**config.mk**
```make
export PLATFORM = asap7
export DESIGN_NAME = regfile_access_arbiter_flat
export DESIGN_NICKNAME = d
export VERILOG_FILES = /design/src/rtl/regfile_access_arbiter_if.sv /design/src/rtl/regfile_access_arbiter.sv /design/src/flat_wrapper.sv
export SDC_FILE = /design/constraint.sdc
export NUM_CORES = 1
export LEC_CHECK = 0
export BUFFER_PORTS_ARGS = -buffer_cell BUFx4_ASAP7_75t_R
export CORE_MARGIN = 1.5
export CORE_UTILIZATION = 50
export CORNER = BC
export CTS_BUF_LIST = BUFx4_ASAP7_75t_R BUFx8_ASAP7_75t_R
export DETAILED_ROUTE_END_ITERATION = 10
export GPL_TIMING_DRIVEN = 0
export PLACE_DENSITY = 0.79
export SYNTH_ARGS = -nofsm -noshare
export SYNTH_HDL_FRONTEND = slang
export SYNTH_SLANG_ARGS = --single-unit
```
**constraint.sdc**
```tcl
# times in ps, capacitances in fF
create_clock -name clk -period 240 [get_ports clk]
set_input_delay 12 -clock clk [delete_from_list [all_inputs] [get_ports clk]]
set_output_delay 12 -clock clk [all_outputs]
set_load 3 [all_outputs]
```
**src/rtl/regfile_access_arbiter_if.sv**
```systemverilog
// Bundle of every signal between regfile_access_arbiter and its neighbours: the core's
// file-register access, the register file port and the debug single-byte requester.
//   slave  : the arbiter's view (core/debug requests and rf read data in; rf port,
//            stall, debug completion and read data out).
//   master : the environment's view (core, debug requester and register file).
interface regfile_access_arbiter_if;
  // Core side
  logic [6:0] core_f_addr;
  logic       core_wr_en;
  logic [7:0] core_data_in;
  logic [7:0] core_f_data;
  logic [7:0] status_reg_val;
  logic [7:0] fsr_reg_val;
  logic       core_at_boundary;
  logic       core_stall;
  // Register file port
  logic [8:0] rf_addr;
  logic       rf_wr_en;
  logic [7:0] rf_data_in;
  logic [7:0] rf_data_out;
  // Debug requester
  logic       dbg_req;
  logic       dbg_we;
  logic [8:0] dbg_addr;
  logic [7:0] dbg_wdata;
  logic       dbg_ack;
  logic       dbg_err;
  logic [7:0] dbg_rdata;

  modport slave (
    input  core_f_addr, core_wr_en, core_data_in, status_reg_val, fsr_reg_val,
           core_at_boundary, rf_data_out, dbg_req, dbg_we, dbg_addr, dbg_wdata,
    output core_f_data, core_stall, rf_addr, rf_wr_en, rf_data_in,
           dbg_ack, dbg_err, dbg_rdata
  );

  modport master (
    output core_f_addr, core_wr_en, core_data_in, status_reg_val, fsr_reg_val,
           core_at_boundary, rf_data_out, dbg_req, dbg_we, dbg_addr, dbg_wdata,
    input  core_f_data, core_stall, rf_addr, rf_wr_en, rf_data_in,
           dbg_ack, dbg_err, dbg_rdata
  );
endinterface

```
**src/rtl/regfile_access_arbiter.sv**
```systemverilog
// Owns the file-register port. Resolves core accesses (direct RP bank bits or INDF via
// IRP:FSR) and lets a debug requester do one byte read/write by stalling the core at an
// instruction boundary.
// Ports:
//   clk  : system clock
//   rst  : synchronous active-high reset
//   bus  : regfile_access_arbiter_if.slave (core, register file and debug signals)
// Parameter:
//   DBG_WAIT_MAX : cycles to wait for a core boundary before aborting with dbg_err.
module regfile_access_arbiter #(
  parameter logic [15:0] DBG_WAIT_MAX = 16'd255
) (
  input logic                    clk,
  input logic                    rst,
  regfile_access_arbiter_if.slave bus
);

  localparam logic [2:0] StIdle    = 3'd0;
  localparam logic [2:0] StWait    = 3'd1;
  localparam logic [2:0] StAccess  = 3'd2;
  localparam logic [2:0] StCapture = 3'd3;
  localparam logic [2:0] StDone    = 3'd4;

  logic [2:0]  state_q, state_d;
  logic [15:0] wait_cnt_q, wait_cnt_d;
  logic        dbg_we_q, dbg_we_d;
  logic [8:0]  dbg_addr_q, dbg_addr_d;
  logic [7:0]  dbg_wdata_q, dbg_wdata_d;
  logic        err_q, err_d;
  logic [7:0]  dbg_rdata_q, dbg_rdata_d;
  logic        null_q, null_d;
  logic        stall_q;

  logic [8:0]  core_addr;
  logic        in_access;
  logic [8:0]  mux_addr;
  logic        mux_null;
  logic [7:0]  rd_data;

  // f == 0 selects INDF: address comes from IRP:FSR, otherwise RP1:RP0:f.
  assign core_addr = (bus.core_f_addr == 7'd0) ?
                     {bus.status_reg_val[7], bus.fsr_reg_val} :
                     {bus.status_reg_val[6:5], bus.core_f_addr};

  assign in_access = (state_q == StAccess);
  assign mux_addr  = in_access ? dbg_addr_q : core_addr;
  // Offset 0 in any bank is INDF itself; an access through it reads 0 and never writes.
  assign mux_null  = (mux_addr[6:0] == 7'd0);
  assign null_d    = mux_null;

  assign bus.rf_addr    = mux_addr;
  assign bus.rf_wr_en   = (in_access ? dbg_we_q : bus.core_wr_en) & ~mux_null;
  assign bus.rf_data_in = in_access ? dbg_wdata_q : bus.core_data_in;

  assign rd_data          = null_q ? 8'h00 : bus.rf_data_out;
  assign bus.core_f_data  = rd_data;
  assign bus.core_stall   = stall_q;
  assign bus.dbg_ack      = (state_q == StDone);
  assign bus.dbg_err      = (state_q == StDone) & err_q;
  assign bus.dbg_rdata    = dbg_rdata_q;

  always_comb begin
    state_d     = state_q;
    wait_cnt_d  = wait_cnt_q;
    dbg_we_d    = dbg_we_q;
    dbg_addr_d  = dbg_addr_q;
    dbg_wdata_d = dbg_wdata_q;
    err_d       = err_q;
    dbg_rdata_d = dbg_rdata_q;
    case (state_q)
      StIdle: begin
        if (bus.dbg_req) begin
          dbg_we_d    = bus.dbg_we;
          dbg_addr_d  = bus.dbg_addr;
          dbg_wdata_d = bus.dbg_wdata;
          wait_cnt_d  = 16'd0;
          err_d       = 1'b0;
          state_d     = StWait;
        end
      end
      StWait: begin
        // Boundary beats timeout. The counter stops at DBG_WAIT_MAX (<= 16'hFFFF), so it
        // never wraps; the abort ack lands DBG_WAIT_MAX + 2 cycles after the request.
        if (bus.core_at_boundary) begin
          state_d = StAccess;
        end else if (wait_cnt_q == DBG_WAIT_MAX) begin
          err_d   = 1'b1;
          state_d = StDone;
        end else begin
          wait_cnt_d = wait_cnt_q + 16'd1;
        end
      end
      StAccess: begin
        state_d = dbg_we_q ? StDone : StCapture;
      end
      StCapture: begin
        dbg_rdata_d = rd_data;
        state_d     = StDone;
      end
      StDone: begin
        state_d = StIdle;
      end
      default: begin
        state_d = StIdle;
      end
    endcase
  end

  always_ff @(posedge clk) begin
    if (rst) begin
      state_q     <= StIdle;
      wait_cnt_q  <= 16'd0;
      dbg_we_q    <= 1'b0;
      dbg_addr_q  <= 9'd0;
      dbg_wdata_q <= 8'h00;
      err_q       <= 1'b0;
      dbg_rdata_q <= 8'h00;
      null_q      <= 1'b0;
      stall_q     <= 1'b0;
    end else begin
      state_q     <= state_d;
      wait_cnt_q  <= wait_cnt_d;
      dbg_we_q    <= dbg_we_d;
      dbg_addr_q  <= dbg_addr_d;
      dbg_wdata_q <= dbg_wdata_d;
      err_q       <= err_d;
      dbg_rdata_q <= dbg_rdata_d;
      null_q      <= null_d;
      // Registered stall: high for every non-idle state, drops as IDLE is entered.
      stall_q     <= (state_d != StIdle);
    end
  end

endmodule

```
**src/flat_wrapper.sv**
```systemverilog
// flat-port wrapper written by rule: the top's interface ports become plain ports
module regfile_access_arbiter_flat 
#(
  parameter logic [15:0] DBG_WAIT_MAX = 16'd255
)
  (clk, rst, bus_core_f_addr, bus_core_wr_en, bus_core_data_in, bus_status_reg_val, bus_fsr_reg_val, bus_core_at_boundary, bus_rf_data_out, bus_dbg_req, bus_dbg_we, bus_dbg_addr, bus_dbg_wdata, bus_core_f_data, bus_core_stall, bus_rf_addr, bus_rf_wr_en, bus_rf_data_in, bus_dbg_ack, bus_dbg_err, bus_dbg_rdata);
  regfile_access_arbiter_if bus_i ();
  input logic clk;
  input logic rst;
  input wire logic [$bits(bus_i.core_f_addr)-1:0] bus_core_f_addr;
  input wire logic [$bits(bus_i.core_wr_en)-1:0] bus_core_wr_en;
  input wire logic [$bits(bus_i.core_data_in)-1:0] bus_core_data_in;
  input wire logic [$bits(bus_i.status_reg_val)-1:0] bus_status_reg_val;
  input wire logic [$bits(bus_i.fsr_reg_val)-1:0] bus_fsr_reg_val;
  input wire logic [$bits(bus_i.core_at_boundary)-1:0] bus_core_at_boundary;
  input wire logic [$bits(bus_i.rf_data_out)-1:0] bus_rf_data_out;
  input wire logic [$bits(bus_i.dbg_req)-1:0] bus_dbg_req;
  input wire logic [$bits(bus_i.dbg_we)-1:0] bus_dbg_we;
  input wire logic [$bits(bus_i.dbg_addr)-1:0] bus_dbg_addr;
  input wire logic [$bits(bus_i.dbg_wdata)-1:0] bus_dbg_wdata;
  output wire logic [$bits(bus_i.core_f_data)-1:0] bus_core_f_data;
  output wire logic [$bits(bus_i.core_stall)-1:0] bus_core_stall;
  output wire logic [$bits(bus_i.rf_addr)-1:0] bus_rf_addr;
  output wire logic [$bits(bus_i.rf_wr_en)-1:0] bus_rf_wr_en;
  output wire logic [$bits(bus_i.rf_data_in)-1:0] bus_rf_data_in;
  output wire logic [$bits(bus_i.dbg_ack)-1:0] bus_dbg_ack;
  output wire logic [$bits(bus_i.dbg_err)-1:0] bus_dbg_err;
  output wire logic [$bits(bus_i.dbg_rdata)-1:0] bus_dbg_rdata;
  assign bus_i.core_f_addr = bus_core_f_addr;
  assign bus_i.core_wr_en = bus_core_wr_en;
  assign bus_i.core_data_in = bus_core_data_in;
  assign bus_i.status_reg_val = bus_status_reg_val;
  assign bus_i.fsr_reg_val = bus_fsr_reg_val;
  assign bus_i.core_at_boundary = bus_core_at_boundary;
  assign bus_i.rf_data_out = bus_rf_data_out;
  assign bus_i.dbg_req = bus_dbg_req;
  assign bus_i.dbg_we = bus_dbg_we;
  assign bus_i.dbg_addr = bus_dbg_addr;
  assign bus_i.dbg_wdata = bus_dbg_wdata;
  assign bus_core_f_data = bus_i.core_f_data;
  assign bus_core_stall = bus_i.core_stall;
  assign bus_rf_addr = bus_i.rf_addr;
  assign bus_rf_wr_en = bus_i.rf_wr_en;
  assign bus_rf_data_in = bus_i.rf_data_in;
  assign bus_dbg_ack = bus_i.dbg_ack;
  assign bus_dbg_err = bus_i.dbg_err;
  assign bus_dbg_rdata = bus_i.dbg_rdata;
  regfile_access_arbiter #(.DBG_WAIT_MAX(DBG_WAIT_MAX)) u_core (.clk(clk), .rst(rst), .bus(bus_i));
endmodule
```
### Word-level counts from Yosys, hierarchy flattened

Cells that the tools add are included.

* register bits: 48
* input bits: 62
* output and inout port bits: 37
* logic and storage cells: 48

* $add $sub $neg: 1
* equal/unequal tests: 9
* mux-type cells: 18
* bitwise gates (word level): 3
* reduce and logical (&&, ||, !) cells: 8

Operators with widths (number)
* $mux 16: 3
* $pmux 16 s2: 1
* $mux 9: 2
* $add 16x1->16 const B: 1
* $eq 16x8->1 const B: 1
* $mux 8: 2
* $logic_not 7->1: 2
* $mux 3: 4
* $pmux 3 s4: 1
* $reduce_and 4->1: 2
* $eq 3x2->1 const B: 2
* $ne 2x2->1 const B: 3
* $mux 1: 4
* $eq 3x1->1 const B: 1
* $eq 3x3->1 const B: 1
* $logic_not 3->1: 1
* $reduce_bool 3->1: 1
* $and 1x1->1: 2
* $ne 2x1->1 const B: 1
* $pmux 1 s2: 1
* $reduce_and 2->1: 1
* $reduce_bool 2->1: 1
* $not 1->1: 1

### Longest topological paths before layout

Gate-level depths: netlist (run 1).

* depth in word-level cells: 6
* gate-level depth with buffers: 7
* gate-level depth less buffers: 5

### Least setup slack after synthesis (run 1)

Ideal clock, no wire load.

* kind: register -> register
* start: reg u_core.wait_cnt_q[0]
* end: reg u_core.wait_cnt_q[8]
* setup time: 15.0 ps
* data arrival time: 178.9 ps
* required time: 225.0 ps
* path slack: 46.1 ps
* cell stages (with the launch flop): 7
* path buffers: 1
* clock period less this slack: 193.9 ps
* cell sequence: DFFHQNx1 > OR4x2 > NOR2x2 > AO31x2 > BUFx6f > OA21x2 > OA21x2

* longest elaborated chain between the ends: 4
* elaborated cells on any way between the ends: 7
* those cells by class: 1 x add/sub; 2 x eq/ne; 3 x mux; 1 x reduce/logical

Ends and longest elaborated chain
* from (decl): line regfile_access_arbiter.sv:25 `logic [15:0] wait_cnt_q, wait_cnt_d;`
* from (signal assigned): line regfile_access_arbiter.sv:122 `wait_cnt_q <= wait_cnt_d;`
* $add 16x1->16: line regfile_access_arbiter.sv:90 `wait_cnt_d = wait_cnt_q + 16'd1;`
* $mux 16: line regfile_access_arbiter.sv:86 `end else if (wait_cnt_q == DBG_WAIT_MAX) begin`
* $mux 16: line regfile_access_arbiter.sv:84 `if (bus.core_at_boundary) begin`
* $pmux 16 s2: line regfile_access_arbiter.sv:70 `case (state_q)`

Parallel ways exist; a longest one is shown, timed or not. The select of a mux whose other input is x is not followed.
A chain may end at the register's enable or synchronous reset.

### Worst setup path after layout (run 1)

* start: reg u_core.state_q[0]
* end: out bus_rf_addr[7]

* longest elaborated chain between the ends: 2

Ends and longest elaborated chain
* from (decl): line regfile_access_arbiter.sv:24 `logic [2:0] state_q, state_d;`
* from (signal assigned): line regfile_access_arbiter.sv:111 `state_q <= StIdle;`
* from (signal assigned): line regfile_access_arbiter.sv:121 `state_q <= state_d;`
* $eq 3x2->1: line regfile_access_arbiter.sv:45 `assign in_access = (state_q == StAccess);`
* $mux 9: line regfile_access_arbiter.sv:46 `assign mux_addr = in_access ? dbg_addr_q : core_addr;`
* to (decl): line flat_wrapper.sv:23 `output wire logic [$bits(bus_i.rf_addr)-1:0] bus_rf_addr;`

Every way passes these cells.

==> results.yml, run 1 <==
die:
  die_area_um2: 144.2
  fp.coreArea_um2: 77.45
  initial_core_util: 0.5239
  dieHeight_um: 12.01
  fp-row-count: 32
  dieWidth_um: 12.01
  ios: 99
grt:
  overflow: 0
  grt_max_degree: 16
  grt.total_usage: 0.07874
  grt_pass1_vias: 3125
  grt_first_pass_wirelength_um: 1531
synthesis:
  avgSynthCellArea_um2: 0.1241
  yosysTopAreaCell: "DFFHQNx1"
  syn_inst: 327
  ys.flop_type: "DFFHQNx1"
  synthTopCellsByArea: "DFFHQNx1 (34%), OA211x2 (8.0%), NAND2x1 (7.8%), NOR2x1 (5.2%), OA31x2 (4.9%)"
  yosysMostFrequentCell: "DFFHQNx1"
  ys_seq_area_frac: 0.3450
  async_reset_ff_frac: 0
  syn_nets: 389
  netlist_top_cells_count: "DFFHQNx1 (48), INVx1 (38), NAND2x1 (36)"
  syn_area_um2: 40.58
  synth_cell_types: 35
  synth_warnings: 1
  synth_seq_cells: 48
  synth_top_area_frac: 0.3450
hold_path:
  hp-class: "in -> reg"
power:
  clkPwrFrac: 0.244
  switchingPower_uw: 216.5
  peakVddDrop_mv: 3.517
  p_total_uw: 734.5
  p_int_uw: 518.0
  power_density_nw_per_um2: 13390
  pwr-share-comb: 0.296
  p_seq_frac: 0.461
  power_leakage_nw: 35.65
  switching_share: 0.2947
clock_network:
  clk_pin_slew_ps: 22
  clock_sinks: 48
  insertion_delay_ps: 44
  cts-buffers-inserted: 5
  htreeDepth: 2
  cts_buffer_depth: 2
  root_buffer: "BUFx4"
  cts_tree: "built"
critical_path:
  critPathArrivalTime_ps: 223
  cp-start-kind: "flop"
  crit_required_ps: 228
  crit_fanout: 10
  critPathKind: "reg -> out"
  critical_path.endpoint_type: "output port"
detailed_routing:
  wirelength_um: 934
  dr.first_iter.drc_count: 77
  dr_wl_m4_um: 84
  vias: 3350
  viasPerCell: 6.492
  wl_per_cell_um: 1.810
  m3_length_um: 394
  dr.pass1.iters: 3
  drt-m2-wl_um: 398
  ant_nets: 0
  drc: 0
sta:
  period_minus_slack_ps: 234.5
  rsz0062_at_grt: "no"
  hold_viol: 0
  slew_headroom: 0.8350
  maxSlewViolCount: 0
  skew_ps: 2.673
  setup_viol: 0
  worst_slew_pin_slew_ps: 52.81
  min_period_over_period: 0.9772
  tns_ps: 0
  fmaxAchievable_mhz: 4264
placement:
  place_congestion: 0.5332
  port-buffer-count: 93
  dp_hpwl_um: 737.6
  dp.cells: 484
layout:
  n_antenna_cell: 0
  fin_nets: 513
  fin_cells: 516
  post-route-util: 0.7082
  area_growth_pct: 35.18
  drive_gt1_frac: 0.5022
run:
  max_cap_viol_count: 0
run_status:
  status: "complete, no violations"
-- stage by stage --
| stage | setup WS (ps) | hold WS, ps | cell area (um^2) |
|---|---|---|---|
| after floorplan | 46.08 | 23.08 | 40.58 |
| after global placement | 36.37 | 39.89 | 51.93 |
| after detailed placement | 35.19 | 39.95 | 51.93 |
| after CTS | 2.759 | 2.552 | 54.59 |
| after global routing | 0.2796 | 2.110 | 54.85 |
| final | 5.476 | 2.825 | 54.85 |
-- logic make-up after synthesis --
logic type / after synthesis / synth area share
AOI/OAI and AO/OA: 90 / 0.2713
DFF: 48 / 0.3450
and+or+nand+nor: 131 / 0.3015
buffers and inverters: 58 / 0.08229
-- flip-flops by register name, indices dropped and copies added (netlist names) --
signal and flops:
u_core.state_q 3, u_core.dbg_we_q 1, u_core.bus.dbg_rdata 8, u_core.dbg_wdata_q 8
u_core.bus.core_stall 1, u_core.err_q 1, u_core.wait_cnt_q 16, u_core.dbg_addr_q 9
u_core.null_q 1
-- metal layers --
metal,part of all wire,GRT usage,up-vias
M1,-,-,1384
M2,0.43,0.1909,1719
M3,0.42,0.1407,196
M4,0.090,0.02541,51
M5,0.060,0.02917,0
M6,0,0,0
M7,0,0,-
-- power groups by stage --
stage	combinational (mW)	sequential, mW	clock (mW)
5_1_grt	0.226	0.339	0.188
6_report	0.217	0.338	0.179
3_5_place_dp	0.206	0.350	0
4_1_cts	0.215	0.338	0.180
3_3_place_gp	0.205	0.350	0
2_1_floorplan	0.132	0.348	0
-- critical path: stages, from the launching register on --
cell	delay, ps
DFFHQNx1	41
BUFx6f	17
INVx1	6
OR3x2	28
BUFx3	20
BUFx6f	17
NAND2x1	15
OAI21x1	9
BUFx4	21
-- area by class of cell --
class / count / area [um^2]
fillers: 408 / 22.60
clock inverters: 2 / 0.1750
flip-flops and latches: 48 / 14.01
multi-input cells: 221 / 23.24
clock buffers: 6 / 0.6853
repair buffers: 118 / 11.43
inverters: 39 / 1.735
well taps: 64 / 1.866
plain buffers: 18 / 1.706
-- cell usage in the layout (no fill, tap or decap), types with 3 or more instances in the layout --
master,instances
AND2x2,12
AO21x1,18
BUFx6f,5
OAI21x1,6
BUFx4,98
OA211x2,28
AND4x1,11
OR4x2,3
NOR2x1,24
OA31x2,9
INVx1,37
NAND2x1,36
BUFx3,7
BUFx2,30
OR2x2,5
AND3x1,7
OR4x1,7
AOI21x1,12
OA21x2,10
AO21x2,3
DFFHQNx1,47
OR3x1,14
-- what timing repair did --
action,in CTS,in global routing
resized for setup,5,7
gates cloned,0,1
hold buffers,19,0
endpoints found under the hold margin,19,0
pin swaps,1,4
setup buffers,3,2
setup endpoints to repair,11,11
-- worst paths after layout --
check / start / endpoint / slack, ps / depth (start not counted)
max: u_core.state_q[0] / bus_rf_addr[7] / 5 / 8
min: bus_dbg_wdata[6] / u_core.dbg_wdata_q[6] / 3 / 3
max reg2reg: u_core.wait_cnt_q[0] / u_core.wait_cnt_q[8] / 35 / 6
min reg2reg: u_core.wait_cnt_q[14] / u_core.wait_cnt_q[14] / 47 / 2
Power figures use the tool's default switching activity.
==> inputs of run 2 (changes only) <==
--- a/config.mk
+++ b/config.mk
@@ -12,6 +12,7 @@
 export CTS_BUF_LIST = BUFx4_ASAP7_75t_R BUFx8_ASAP7_75t_R
 export DETAILED_ROUTE_END_ITERATION = 10
 export GPL_TIMING_DRIVEN = 0
+export HOLD_SLACK_MARGIN = 15.0
 export PLACE_DENSITY = 0.79
 export SYNTH_ARGS = -nofsm -noshare
 export SYNTH_HDL_FRONTEND = slang
==> run 2 against run 1 <==
  * Clock power is essentially flat
  * Power rose by 1.7%
  * Largest cell class unchanged
  * Die area did not move
  * Clock-buffer cell count is the same
  * Cell area increased by 4.7%
  * Worst hold slack better by 13 ps
  * Clock skew barely moved
  * First-iteration DRC count down 13%
  * Critical path depth is 2 lower
  * Via count grew 5.3%
  * Final cell count increased by 6.8%
==> results.yml, run 2 (synthesis gave the netlist of run 1 again) <==
clock_network:
  insertion_delay_ps: 44
  cts_buffer_depth: 2
  cts_tree: "built"
  root_buffer: "BUFx4"
  clock_sinks: 48
  cts-buffers-inserted: 5
  clk_pin_slew_ps: 21
  htreeDepth: 2
sta:
  period_minus_slack_ps: 233.7
  slew_headroom: 0.8353
  rsz0062_at_grt: "no"
  tns_ps: 0
  skew_ps: 2.714
  min_period_over_period: 0.9737
  worst_slew_pin_slew_ps: 52.70
  fmaxAchievable_mhz: 4279
  whs_ps: 15.80
  setup_viol: 0
  hold_viol: 0
  maxSlewViolCount: 0
die:
  initial_core_util: 0.5239
  fp-row-count: 32
  fp.coreArea_um2: 77.45
  dieWidth_um: 12.01
  ios: 99
  die_area_um2: 144.2
  dieHeight_um: 12.01
layout:
  drive_gt1_frac: 0.5380
  fin_nets: 548
  top_register: "u_core.wait_cnt_q"
  fill_cells: 381
  post-route-util: 0.7417
  final_cell_mix: "BUFx4 (98), BUFx2 (64), DFFHQNx1 (47)"
  largest_register_ff_count: 16
  n_antenna_cell: 0
  layout.cells.most_common: "BUFx4"
  area_growth_pct: 41.57
  top_regs: "u_core.wait_cnt_q x16, u_core.dbg_addr_q x9"
detailed_routing:
  vias: 3526
  wirelength_um: 988
  wl_per_cell_um: 1.793
  dr.first_iter.drc_count: 67
  viasPerCell: 6.399
  drc: 0
  ant_nets: 0
  dr.pass1.iters: 4
grt:
  grt_pass1_vias: 3303
  overflow: 0
  grt.total_usage: 0.08280
  grt_first_pass_wirelength_um: 1613
  grt_max_degree: 16
placement:
  place_congestion: 0.5332
  port-buffer-count: 93
  dp_hpwl_um: 737.6
critical_path:
  crit_fanout: 8
  critical_path.endpoint_type: "output port"
  critPathKind: "reg -> out"
  cp-start-kind: "flop"
  crit_required_ps: 228
  critPathArrivalTime_ps: 222
hold_path:
  hp-class: "in -> reg"
run_status:
  status: "complete, no violations"
power:
  peakVddDrop_mv: 3.548
  power_leakage_nw: 37.37
  power_density_nw_per_um2: 13010
run:
  max_cap_viol_count: 0
==> run 2: what timing repair did <==
action                                  CTS  global route
cloned                                    0             1
gates resized for setup                   5             8
pin swaps                                 1             4
endpoints found under the hold margin    37             3
setup buffers                             3             3
hold buffers                             50             3
endpoints found under the setup margin   11            11
==> run 2: final timing paths <==
| path | from | endpoint | slack, ps | depth (start not counted) |
|---|---|---|---|---|
| max | u_core.state_q[1] | bus_rf_wr_en | 6 | 6 |
| min | bus_dbg_wdata[2] | u_core.dbg_wdata_q[2] | 16 | 4 |
| max reg2reg | u_core.state_q[2] | u_core.dbg_wdata_q[4] | 29 | 8 |
| min reg2reg | u_core.wait_cnt_q[14] | u_core.wait_cnt_q[14] | 48 | 2 |
==> run 2: metrics by stage <==
stage	setup WS (ps)	cell area, um^2	cells	power (mW)
floorplan	46.08	40.58	327	0.4800
global placement	36.37	51.93	484	0.5544
detailed placement	35.19	51.93	484	0.5555
CTS	2.759	56.85	545	0.7443
global route	0.2812	57.45	551	0.7673
finish	6.309	57.45	551	0.7471
==> run 2: report_power, final <==
group	leakage [nW]	total, mW	switching [mW]	internal [mW]
Combinational	28.8	0.230	0.101	0.129
Clock	0.663	0.179	0.104	0.0743
Sequential	7.88	0.338	0.0147	0.324
==> run 2: cell type report <==
type                       count  area (um^2)  area share
multi-input combinational    221        23.24      0.4046
timing repair buffer         153        14.03      0.2442
sequential                    48        14.01      0.2439
tap                           64        1.866     0.03249
inverter                      39        1.735     0.03020
buffer                        18        1.706     0.02970
clock buffer                   6       0.6853     0.01193
clock inverter                 2       0.1750    0.003046
==> run 2: metal layers <==
layer / global-route usage / wire length (um) / up-vias
M7: 0 / 0 / -
M6: 0 / 0 / 0
M5: 0.02917 / 56 / 0
M4: 0.02324 / 89 / 54
M3: 0.1525 / 429 / 222
M2: 0.1999 / 412 / 1796
M1: - / - / 1454
==> run 2: critical path: stages (launching register included) <==
cell	delay (ps)
DFFHQNx2	54
INVx2	18
AND4x1	26
AOI21x1	9
OR4x1	30
OA21x2	18
BUFx4	20
==> inputs of run 3 (changes only) <==
--- a/config.mk
+++ b/config.mk
@@ -6,6 +6,7 @@
 export NUM_CORES = 1
 export LEC_CHECK = 0
 export BUFFER_PORTS_ARGS = -buffer_cell BUFx4_ASAP7_75t_R
+export CORE_ASPECT_RATIO = 1.2
 export CORE_MARGIN = 1.5
 export CORE_UTILIZATION = 50
 export CORNER = BC
==> run 3 against run 2 <==
  * Sequential share of layout area down 0.18 points
  * Sequential cell count unchanged
  * Fmax increased by 0.71%
  * Via count up 0.71%
  * Critical path type unchanged
==> results.yml, run 3 (synthesis gave the netlist of run 1 again) <==
critical_path:
  cp-start-kind: "flop"
  critPathArrivalTime_ps: 220
  critPathKind: "reg -> out"
  crit_fanout: 8
  critical_path.endpoint_type: "output port"
  crit_required_ps: 228
clock_network:
  insertion_delay_ps: 45
  htreeDepth: 2
  cts_buffer_depth: 2
  root_buffer: "BUFx4"
  cts_tree: "built"
  clk_pin_slew_ps: 22
  cts-buffers-inserted: 5
  clock_sinks: 48
layout:
  layout.cells.most_common: "BUFx4"
  drive_gt1_frac: 0.5418
  top_regs: "u_core.wait_cnt_q x16, u_core.dbg_addr_q x9"
  n_antenna_cell: 0
  fill_cells: 424
  fin_nets: 552
  top_register: "u_core.wait_cnt_q"
  largest_register_ff_count: 16
  multi_input_area_um2: 23.24
  final_cell_mix: "BUFx4 (98), BUFx2 (69), DFFHQNx1 (47)"
  regArea_um2: 14.01
  area_growth_pct: 42.65
sta:
  worst_slew_pin_slew_ps: 55.75
  min_period_over_period: 0.9669
  maxSlewViolCount: 0
  skew_ps: 3.868
  tns_ps: 0
  hold_viol: 0
  slew_headroom: 0.8258
  rsz0062_at_grt: "no"
  whs_ps: 15.91
  fmaxAchievable_mhz: 4309
  period_minus_slack_ps: 232.0
  setup_viol: 0
run_status:
  status: "complete, no violations"
grt:
  grt_max_degree: 17
  grt.total_usage: 0.08476
  grt_first_pass_wirelength_um: 1606
  grt_pass1_vias: 3503
  overflow: 0
die:
  initial_core_util: 0.5086
  die_area_um2: 144.4
  dieHeight_um: 12.87
  ios: 99
  fp.coreArea_um2: 79.78
  fp-row-count: 36
  dieWidth_um: 11.22
power:
  power_leakage_nw: 37.38
  power_density_nw_per_um2: 12800
  switchingPower_uw: 226.4
  peakVddDrop_mv: 3.583
  clkPwrFrac: 0.228
  p_int_uw: 514.5
  switching_share: 0.3056
  pwr-share-comb: 0.316
  p_seq_frac: 0.456
detailed_routing:
  ant_nets: 0
  vias: 3551
  m3_length_um: 530
  drt-m2-wl_um: 362
  dr.pass1.iters: 4
  dr_wl_m4_um: 71
  wl_per_cell_um: 1.810
  dr.first_iter.drc_count: 93
  wirelength_um: 1019
  highest_layer: "M5"
  drc: 0
  viasPerCell: 6.307
placement:
  port-buffer-count: 93
  place_congestion: 0.5422
  dp_hpwl_um: 762.1
run:
  max_cap_viol_count: 0
hold_path:
  hp-class: "in -> reg"
run 3: changes by cell type in the layout (fill, tap and decap cells not counted):
cell | previous run | this run
BUFx8 | 1 | 0
BUFx2 | 64 | 69
BUFx3 | 7 | 6
INVx5 | 0 | 1
run 3: power groups by stage:
| stage | combinational, mW | clock [mW] | sequential, mW |
|---|---|---|---|
| after floorplan | 0.132 | 0 | 0.348 |
| after global placement | 0.205 | 0 | 0.350 |
| after detailed placement | 0.206 | 0 | 0.350 |
| after CTS | 0.229 | 0.171 | 0.338 |
| after global routing | 0.243 | 0.179 | 0.339 |
| final | 0.234 | 0.169 | 0.338 |
run 3: area by class of cell:
type	count	area share
Clock inverter	3	0.004786
Timing Repair Buffer	157	0.2471
Inverter	39	0.02997
Clock buffer	5	0.008816
Buffer	18	0.02947
Tap cell	72	0.03627
Multi-Input combinational cell	221	0.4015
Sequential cell	48	0.2421
run 3: metal layers:
metal  up-vias  track usage
M1        1462            -
M2        1820       0.1716
M3         210       0.1893
M4          59      0.01884
M5           0      0.02787
M6           0            0
M7           -            0
run 3: timing repair:
action	in CTS	in global routing
hold buffers	54	4
hold endpoints to repair	37	4
setup buffers	3	2
endpoints found under the setup margin	11	11
pin swaps	1	2
gates resized for setup	5	8
cloned	0	1
run 3: path summary, 6_finish.rpt:
kind | start | to | slack [ps] | cells past startpoint
setup / recovery | u_core.state_q[1] | bus_rf_wr_en | 8 | 6
hold / removal | bus_dbg_addr[1] | u_core.dbg_addr_q[1] | 16 | 4
setup reg to reg | u_core.wait_cnt_q[0] | u_core.wait_cnt_q[7] | 36 | 6
hold reg to reg | u_core.wait_cnt_q[14] | u_core.wait_cnt_q[14] | 48 | 2
run 3: worst max-delay path: stages (launching register included):
cell      delay [ps]
DFFHQNx2          54
INVx2             18
AND4x1            27
AOI21x1            9
OR4x1             30
OA21x2            18
BUFx4             20
run 3: through the flow:
step | util | total power, mW | setup slack, ps | cell area, um^2 | std cells
2_1_floorplan | - | 0.4800 | 46.08 | 40.58 | 327
3_5_place_dp | 0.6539 | 0.5557 | 35.00 | 52.17 | 492
6_report | 0.7255 | 0.7409 | 7.952 | 57.88 | 563
5_1_grt | 0.7255 | 0.7611 | 0.7422 | 57.88 | 563
3_3_place_gp | 0.6539 | 0.5542 | 35.87 | 52.17 | 492
4_1_cts | 0.7182 | 0.7376 | 1.326 | 57.30 | 557
